File: src/rtl/div_func.sv
// rtl/div_func.sv - iterative restoring divider for DIV/DIVU, one quotient bit per clock
`timescale 1ns/1ps
module div_func #(
  parameter int WIDTH = 32
) (
  input  logic             clock,
  input  logic             reset,
  input  logic             start,
  input  logic             is_signed,
  input  logic [WIDTH-1:0] a,
  input  logic [WIDTH-1:0] b,
  output logic             busy,
  output logic             done,
  output logic [WIDTH-1:0] quotient,
  output logic [WIDTH-1:0] remainder,
  output logic             div_by_zero
);

  typedef enum logic [1:0] {IDLE, RUN, FIXUP, DONE} state_t;

  state_t           state, next_state;
  logic [WIDTH-1:0] divisor, rem, quo;
  logic [4:0]       cnt;
  logic             neg_q, neg_r;
  logic             accept;
  logic [WIDTH-1:0] abs_a, abs_b;
  logic [WIDTH:0]   shifted;
  logic [WIDTH+1:0] trial;

  assign accept = ((state == IDLE) || (state == DONE)) && start;
  assign abs_a  = (is_signed && a[WIDTH-1]) ? -a : a;
  assign abs_b  = (is_signed && b[WIDTH-1]) ? -b : b;

  // quo starts holding the dividend magnitude; its MSB feeds the remainder each step
  assign shifted = {rem, quo[WIDTH-1]};
  assign trial   = {1'b0, shifted} - {2'b00, divisor};

  assign busy = (state == RUN) || (state == FIXUP);
  assign done = (state == DONE);

  always_ff @(posedge clock or posedge reset) begin
    if (reset) state <= IDLE;
    else       state <= next_state;
  end

  always_comb begin
    next_state = state;
    case (state)
      IDLE, DONE: begin
        if (start) next_state = (b == '0) ? DONE : RUN;
        else       next_state = IDLE;
      end
      RUN:     if (cnt == 5'd0) next_state = FIXUP;
      FIXUP:   next_state = DONE;
      default: next_state = IDLE;
    endcase
  end

  always_ff @(posedge clock or posedge reset) begin
    if (reset) begin
      divisor     <= '0;
      rem         <= '0;
      quo         <= '0;
      cnt         <= 5'd0;
      neg_q       <= 1'b0;
      neg_r       <= 1'b0;
      quotient    <= '0;
      remainder   <= '0;
      div_by_zero <= 1'b0;
    end else if (accept) begin
      divisor <= abs_b;
      quo     <= abs_a;
      rem     <= '0;
      cnt     <= 5'd31;
      neg_q   <= is_signed & (a[WIDTH-1] ^ b[WIDTH-1]);
      neg_r   <= is_signed & a[WIDTH-1];
      if (b == '0) begin
        quotient    <= '1;
        remainder   <= a;
        div_by_zero <= 1'b1;
      end
    end else if (state == RUN) begin
      rem <= trial[WIDTH+1] ? shifted[WIDTH-1:0] : trial[WIDTH-1:0];
      quo <= {quo[WIDTH-2:0], ~trial[WIDTH+1]};
      cnt <= cnt - 5'd1;
    end else if (state == FIXUP) begin
      // truncating division: remainder follows the dividend's sign
      quotient    <= neg_q ? -quo : quo;
      remainder   <= neg_r ? -rem : rem;
      div_by_zero <= 1'b0;
    end
  end

endmodule

File: config.mk
export PLATFORM = asap7
export DESIGN_NAME = div_func
export DESIGN_NICKNAME = d
export VERILOG_FILES = /design/src/rtl/div_func.sv
export SDC_FILE = /design/constraint.sdc
export NUM_CORES = 1
export LEC_CHECK = 0
export ABC_CLOCK_PERIOD_IN_PS = 630
export BUFFER_PORTS_ARGS = -buffer_cell BUFx2_ASAP7_75t_R
export CORE_MARGIN = 1
export CORE_UTILIZATION = 61
export CORNER = TC
export DETAILED_ROUTE_END_ITERATION = 7
export PLACE_DENSITY = 0.83
export SKIP_LAST_GASP = 1
export SLEW_MARGIN = 20
export SYNTH_ARGS = -nofsm -noshare
export SYNTH_HDL_FRONTEND = slang
export SYNTH_SLANG_ARGS = --single-unit
File: constraint.sdc
# times in ps, capacitances in fF
create_clock -name clock -period 630 [get_ports clock]
set_clock_uncertainty 10 [all_clocks]
set_input_delay 0 -clock clock [delete_from_list [all_inputs] [get_ports clock]]
set_output_delay 0 -clock clock [all_outputs]
set_load 0.5 [all_outputs]
==> results.cfg, run 1 <==
[run_status]
outcome = finished clean

[timing]
hold_viol_final = 0
setup_ws_ps = 82.55
slew_headroom = 0.4004
tightest_slew_ps = 191.9
rsz0062_at_grt = false
fin_setup_tns_ps = 0
maxSlewViolCount = 0
finalCriticalPeriod_ps = 547.4
period_share = 0.8690
finalSetupViolCount = 0
fmax_mhz = 1827

[detailed_routing]
wirelength_m2_mm = 1.355
routedWlPerCell_um = 2.117
viasPerCell = 7.478
dr.pass1.iters = 6
dr_wl_m4_um = 537
drc_errors = 0
wl_m3_mm = 2.408
wl_mm = 4.443
ant_nets = 0
dr_total_vias = 15700
drtIter0Drc = 509

[placed_design]
place_area_sq_um = 209.1
io_buffers = 134
dpl.hpwl_mm = 3.030
place_ws_ps = 37.94
gp_congestion = 0.6066

[global_routing]
track_usage = 0.1386
grt_max_degree = 96
grt_remaining_overflow = 0
grt_pass1_vias = 14410
grt_pass1_wl_mm = 7.030

[logic_synthesis]
synthFlopType = DFFASRHQNx1
yosysWarnings = 1
syn_area_sq_um = 192.8
synth_common_cells = 170 x DFFASRHQNx1, 145 x XNOR2x2, 142 x INVx1
netlist-cell-type-count = 39
yosysTopAreaCell = DFFASRHQNx1
yosys.cell_count.top_type = DFFASRHQNx1
synth_seq_cells = 170
yosys-top-cells-area = DFFASRHQNx1 33%, XNOR2x2 12%, AO21x1 5.6%, NAND2x1 5.1%, OA21x2 4.4%
synth.avg_cell_area_sq_um = 0.1357
syn_inst = 1421
yosysSeqAreaShare = 0.3342
synthArstFlopShare = 1.000
synth_top_area_frac = 0.3342

[clock_tree]
cts_tree = done
postCtsHoldBufs = 273
clock_sinks = 170
clkSlewWorstSetupHoldPaths_ps = 18
ctsHtreeMaxLevel = 4
clockBufferDepth = 2
cts_buffers = 17
cts_root_buf = BUFx4
clk_latency_ps = 89
cts_setup_buffers = 0

[critical_path]
critical_path_required_ps = 683
end_kind = flip-flop
crit_type = primary input to flip-flop
crit_chain = BUFx2, BUFx2, OR5x1, OR5x1, OR5x1, OR3x1, OR3x1, OR2x2, OR5x1, NAND2x2, AND3x1, BUFx2, AO221x1, BUFx2
cp-start-kind = primary input
critPathMaxFanout = 37
arrival_ps = 601
cp_slowest_cell = OR5x1
critPathMaxStageDelay_ps = 74
crit_buf_inv = 4
cp_top_family = simple AND/OR/NAND/NOR gates

[floorplan]
die_w_um = 19.78
io_pins = 135
initial_utilization = 0.6203
core_sq_um = 310.8
row_count = 65
die_y_um = 19.78
die_area_sq_um = 391.2

[layout]
multi_input_area_sq_um = 115.9
syn2layout_area_growth_pct = 21.82
nets = 2025
n_antenna_cell = 0
drive_gt1_frac = 0.4637
fillers = 1469
stdcell_area_sq_um = 234.9
ff_latch_area_sq_um = 64.44

[pwr]
power_uw = 2814
peakVddDrop_mv = 3.956
power.density_mw_per_mm2 = 11980
p_leak_uw = 0.1825

[run]
timing.max_cap.violations = 0

[hold_path]
hold_path_class = primary input to flip-flop
-- logic make-up (layout without fill, tap and decap cells) --
logic type | Yosys count | count (layout) | synth area share
DFF | 170 | 170 | 0.3342
xor gates and xnor gates | 174 | 174 | 0.1447
adders and majority gates | 17 | 17 | 0.01195
AOI/OAI and AO/OA | 435 | 435 | 0.2510
other | 1 | 170 | 0.0002269
and+or+nand+nor | 401 | 401 | 0.1932
buffers and inverters | 223 | 602 | 0.06466
-- path summary, 6_finish.rpt --
check | from | to | slack [ps] | depth (start not counted)
min | a[16] | remainder[16] | 3 | 7
max reg2reg | rem[1] | rem[30] | 84 | 10
min reg2reg | quotient[3] | quotient[3] | 46 | 1
min in group asynchronous | reset | quo[5] | 10 | 7
max in group asynchronous | reset | divisor[25] | 532 | 7
max | b[2] | remainder[19] | 83 | 14
-- layout make-up --
| class | count | area share |
|---|---|---|
| inverters | 142 | 0.02663 |
| tie cells | 170 | 0.03166 |
| clock buffers | 18 | 0.01508 |
| multi-input cells | 1027 | 0.4932 |
| well taps | 130 | 0.01614 |
| clock inverters | 14 | 0.007697 |
| repair buffers | 428 | 0.1352 |
| flip-flops and latches | 170 | 0.2744 |
-- worst register-to-register path: stages (launching register included) --
cell and delay, ps:
DFFASRHQNx1 80, INVx1 44, AO222x2 41, AO21x1 25, AND2x2 28, AND4x1 45, OA21x2 35, OA21x2 66
INVx1 81, AO32x1 53, OR3x1 29
-- through the flow --
stage / util / std cells / hold WS [ps]
detailed placement: 0.6727 / 1790 / 24.87
CTS: 0.7542 / 2095 / 0.2738
global placement: 0.6727 / 1790 / 24.14
floorplan: - / 1590 / -0.1664
global route: 0.7556 / 2099 / 0.2393
finish: 0.7556 / 2099 / 2.965
-- report_power, final --
group	total, uW	switching [uW]	leakage [uW]	internal, uW
clock	264	135	0.00699	129
sequential	719	199	0.0317	520
combinational	1830	802	0.144	1030
-- routing by layer --
metal | global-route usage | part of all wire
M7 | 0.001450 | 0.0011
M6 | 0 | 0
M5 | 0.03210 | 0.031
M4 | 0.02421 | 0.12
M3 | 0.3166 | 0.54
M2 | 0.2953 | 0.30
-- registers in the layout, indices dropped and copies added (netlist names) --
signal / flops
cnt: 5
neg_q: 1
div_by_zero: 1
state: 2
divisor: 32
neg_r: 1
quo: 32
remainder: 32
quotient: 32
rem: 32
-- cell usage in the layout (no fill, tap or decap), types with 18 or more instances in the layout --
cell type	instances
OR3x1	52
AO32x1	40
OR2x2	21
XNOR2x2	145
DFFASRHQNx1	170
AND4x1	23
AOI22x1	29
AND3x1	49
XOR2x2	29
NOR2x1	18
NAND3x1	18
TIEHIx1	170
AO21x1	123
INVx1	141
AOI21x1	40
OA211x2	61
NAND2x1	112
OAI21x1	18
BUFx2	408
OA21x2	83
AND2x2	88
No activity file was read; power rests on OpenSTA's default activity.
==> run 2: changes to the inputs <==
- ABC_CLOCK_PERIOD_IN_PS: 630 -> 560
- clock period: 630 -> 560 ps (I/O delays scaled with it)
==> results.cfg, run 2 (synthesis gave the netlist of run 1 again) <==
[run_status]
outcome = finished clean

[detailed_routing]
routedWlPerCell_um = 2.117
drtIter0Drc = 396
dr.pass1.iters = 4
dr_total_vias = 15770
viasPerCell = 7.462
wl_mm = 4.475
ant_nets = 0
drc_errors = 0

[timing]
period_share = 0.9543
whs_ps = 4.186
slew_headroom = 0.4194
rsz0062_at_grt = false
finalCriticalPeriod_ps = 534.4
fin_setup_tns_ps = 0
hold_viol_final = 0
tightest_slew_ps = 185.8
maxSlewViolCount = 0
fmax_mhz = 1871
finalSetupViolCount = 0

[floorplan]
io_pins = 135
die_w_um = 19.78
core_sq_um = 310.8
initial_utilization = 0.6203
row_count = 65
die_y_um = 19.78
die_area_sq_um = 391.2

[global_routing]
grt_busiest_layer = M3
grt_pass1_wl_mm = 7.075
track_usage = 0.1389
grt_pass1_vias = 14530
use_m2 = 0.3043
grtUsagem4 = 0.02441
m3_usage = 0.3102
grt_remaining_overflow = 0
grt_max_degree = 135

[clock_tree]
clkSlewWorstSetupHoldPaths_ps = 17
cts-resized-gates = 0
clock_sinks = 170
cts_buffers = 17
cts_tree = done
ctsHtreeMaxLevel = 4
cts_root_buf = BUFx4
clk_latency_ps = 88
cts_setup_buffers = 0
clockBufferDepth = 2

[layout]
final_common_cell = BUFx2
drive_gt1_frac = 0.4677
n_antenna_cell = 0
layout_common_cells = 413 x BUFx2, 170 x DFFASRHQNx1, 170 x TIEHIx1
nets = 2040
fin_util = 0.7613
syn2layout_area_growth_pct = 22.74
stdcell_area_sq_um = 236.6

[critical_path]
arrival_ps = 602
regToRegSetupSlack_ps = 26
critPathMaxFanout = 21
critical_path_required_ps = 628
crit_type = flip-flop to flip-flop
end_kind = flip-flop
cp-start-kind = flip-flop

[placed_design]
io_buffers = 134
dpl.hpwl_mm = 3.006
place_area_sq_um = 210.4
gp_congestion = 0.6029

[run]
timing.max_cap.violations = 0

[hold_path]
hold_path_class = primary input to flip-flop

[pwr]
power.density_mw_per_mm2 = 13540
peakVddDrop_mv = 5.241
p_leak_uw = 0.1853
[run 2: cell count changes in the layout (fill, tap and decap cells not counted)]
cell,delta
INVx4,-1
BUFx3,+9
BUFx2,+5
BUFx24,+1
BUFx10,+4
INVx3,+1
CKINVDCx5p33,-1
INVx5,-3
[run 2: layout make-up]
cell class	count	area, sq um
tie	170	7.436
fill	1447	74.20
timing repair buffer	443	33.37
multi-input combinational	1027	115.9
clock buffer	22	4.330
sequential	170	64.44
clock inverter	10	1.166
tap	130	3.791
inverter	142	6.255
[run 2: worst max-delay path, cell delays in order, from the launching register on]
cell and delay [ps]:
DFFASRHQNx1 82, INVx1 45, AO222x2 41, AO21x1 25
AND2x2 28, AND4x1 45, OA21x2 35, OA21x2 60
INVx1 72, AO32x1 50, OR3x1 30
[run 2: path summary, 6_finish.rpt]
kind	startpoint	endpoint	cells after the start
setup / recovery	rem[1]	rem[30]	10
hold / removal	a[16]	remainder[16]	7
setup reg to reg	rem[1]	rem[30]	10
hold reg to reg	quotient[2]	quotient[2]	1
max in group asynchronous	reset	divisor[29]	9
min in group asynchronous	reset	quo[1]	8
[run 2: metrics by stage]
stage	setup slack, ps	std cells	total power (uW)
final	25.60	2114	3204
after global routing	16.51	2114	3306
after CTS	33.93	2112	3176
after detailed placement	-14.97	1802	2782
after global placement	-10.65	1802	2755
after floorplan	56.17	1590	2564
[run 2: power by group]
part           switching [uW]  leakage, uW  internal (uW)
Sequential                214       0.0317            585
Combinational             919        0.146           1170
Clock                     148      0.00759            169
Total                    1280        0.185           1920
[run 2: what timing repair did]
item	in CTS	in global routing
endpoints found under the setup margin	0	0
hold buffers	278	1
endpoints found under the hold margin	253	7
[run 2: routing by layer]
layer	routed length, um	part of all wire
M2	1402	0.31
M3	2374	0.53
M4	556	0.12
M5	136	0.030
M6	0	0
M7	4	0.00089
==> run 3: changes to the inputs <==
- ABC_CLOCK_PERIOD_IN_PS: 560 -> 510
- CTS_CLUSTER_SIZE: not set -> 10
- SLEW_MARGIN: 20 -> not set
- clock period: 560 -> 510 ps (I/O delays scaled with it)
==> results.cfg, run 3 (synthesis gave the netlist of run 1 again) <==
[clock_tree]
clkSlewWorstSetupHoldPaths_ps = 19
clk_latency_ps = 88
cts_root_buf = BUFx4
clockBufferDepth = 2
cts_buffers = 17
cts_tree = done
clock_sinks = 170
ctsHtreeMaxLevel = 4

[floorplan]
initial_utilization = 0.6203
die_w_um = 19.78
row_count = 65
core_sq_um = 310.8
io_pins = 135
die_area_sq_um = 391.2
die_y_um = 19.78

[timing]
period_share = 0.9815
finalCriticalPeriod_ps = 500.6
hold_viol_final = 0
tightest_slew_ps = 188.7
maxSlewViolCount = 0
finalSetupViolCount = 0
fmax_mhz = 1998
slew_headroom = 0.4102
rsz0062_at_grt = false

[critical_path]
critical_path_required_ps = 567
crit_chain = INVx1, AO211x2, AO21x1, AND2x2, AND4x1, OA21x2, OA21x2, BUFx6f, BUFx3, AND2x2, AO221x1, BUFx2
arrival_ps = 558
cp-start-kind = flip-flop
end_kind = flip-flop
critPathMaxStageDelay_ps = 77
regToRegSetupSlack_ps = 9
critPathMaxFanout = 18
crit_type = flip-flop to flip-flop
crit_buf_inv = 4
cp_top_family = compound AO/OA/AOI/OAI gates
cp_slowest_cell = DFFASRHQNx1

[placed_design]
place_area_sq_um = 211.9
placed_cells = 1818
gp_congestion = 0.6206
io_buffers = 134
dpl.hpwl_mm = 3.072

[layout]
nets = 2051
syn2layout_area_growth_pct = 23.38
stdcell_area_sq_um = 237.9
n_antenna_cell = 0
final_cells = 2125
layout_common_cells = 409 x BUFx2, 170 x DFFASRHQNx1, 170 x TIEHIx1
fillers = 1443
final_common_cell = BUFx2
drive_gt1_frac = 0.4707

[global_routing]
grt_remaining_overflow = 0
grt_pass1_wl_mm = 7.058
grt_max_degree = 83
grt_pass1_vias = 14500
track_usage = 0.1386

[detailed_routing]
viasPerCell = 7.447
ant_nets = 0
wl_mm = 4.478
dr_total_vias = 15820
drtIter0Drc = 421
wl_m3_mm = 2.384
dr.pass1.iters = 5
wirelength_m2_mm = 1.368
dr_wl_m4_um = 579
routedWlPerCell_um = 2.107
drc_errors = 0

[hold_path]
hold_path_class = primary input to flip-flop

[pwr]
peakVddDrop_mv = 5.400
p_leak_uw = 0.1865
power.density_mw_per_mm2 = 14840

[run]
timing.max_cap.violations = 0

[run_status]
outcome = finished clean
[run 3: cell types whose count changed in the layout (fill, tap and decap cells not counted), sizes merged]
| cell | delta |
|---|---|
| BUF | +8 |
| CKINVDC | +3 |
[run 3: path summary, 6_finish.rpt]
kind / start / endpoint / depth (start not counted)
max: rem[0] / quo[0] / 12
min: start / quo[26] / 5
max reg2reg: rem[0] / quo[0] / 12
min reg2reg: quotient[27] / quotient[27] / 1
max in group asynchronous: reset / rem[30] / 7
min in group asynchronous: reset / quo[3] / 7
[run 3: what timing repair did]
action | CTS | global route
hold buffers | 271 | 4
setup buffers | 0 | 0
hold endpoints to repair | 183 | 4
[run 3: power breakdown]
| group | total, uW | switching, uW | internal (uW) |
|---|---|---|---|
| clock network | 329 | 168 | 161 |
| logic | 2330 | 1020 | 1310 |
| registers | 874 | 232 | 642 |
[run 3: cell type report]
class,count,area (sq um),share of cell area
Multi-Input combinational cell,1027,115.9,0.4870
Sequential cell,170,64.44,0.2709
Timing Repair Buffer,454,34.32,0.1443
Tie cell,170,7.436,0.03126
Inverter,142,6.255,0.02629
Tap cell,130,3.791,0.01594
Clock buffer,19,3.616,0.01520
Clock inverter,13,2.172,0.009132
[run 3: stage by stage]
step / power (uW) / utilization / hold slack (ps) / setup slack (ps) / TNS, ps
CTS: 3506 / 0.7644 / 0.06997 / 16.05 / 0
floorplan: 2816 / - / -0.1664 / 6.173 / 0
global placement: 3058 / 0.6818 / 26.42 / -24.85 / -1061
finish: 3529 / 0.7653 / 2.198 / 9.435 / 0
detailed placement: 3091 / 0.6818 / 27.68 / -32.11 / -1374
global route: 3644 / 0.7653 / 0.08189 / 0.03580 / 0
[run 3: metal layers]
metal	share of wire	GRT usage
M6	0	0
M4	0.13	0.02652
M7	0.00045	0
M5	0.032	0.03420
M2	0.31	0.2981
M3	0.53	0.3121
[run 3: worst register-to-register path: stages, from the launching register on]
cell and delay (ps):
DFFASRHQNx1 77, INVx1 42, AO211x2 44, AO21x1 29, AND2x2 29, AND4x1 46, OA21x2 36, OA21x2 32
BUFx6f 29, BUFx3 33, AND2x2 31, AO221x1 25, BUFx2 20
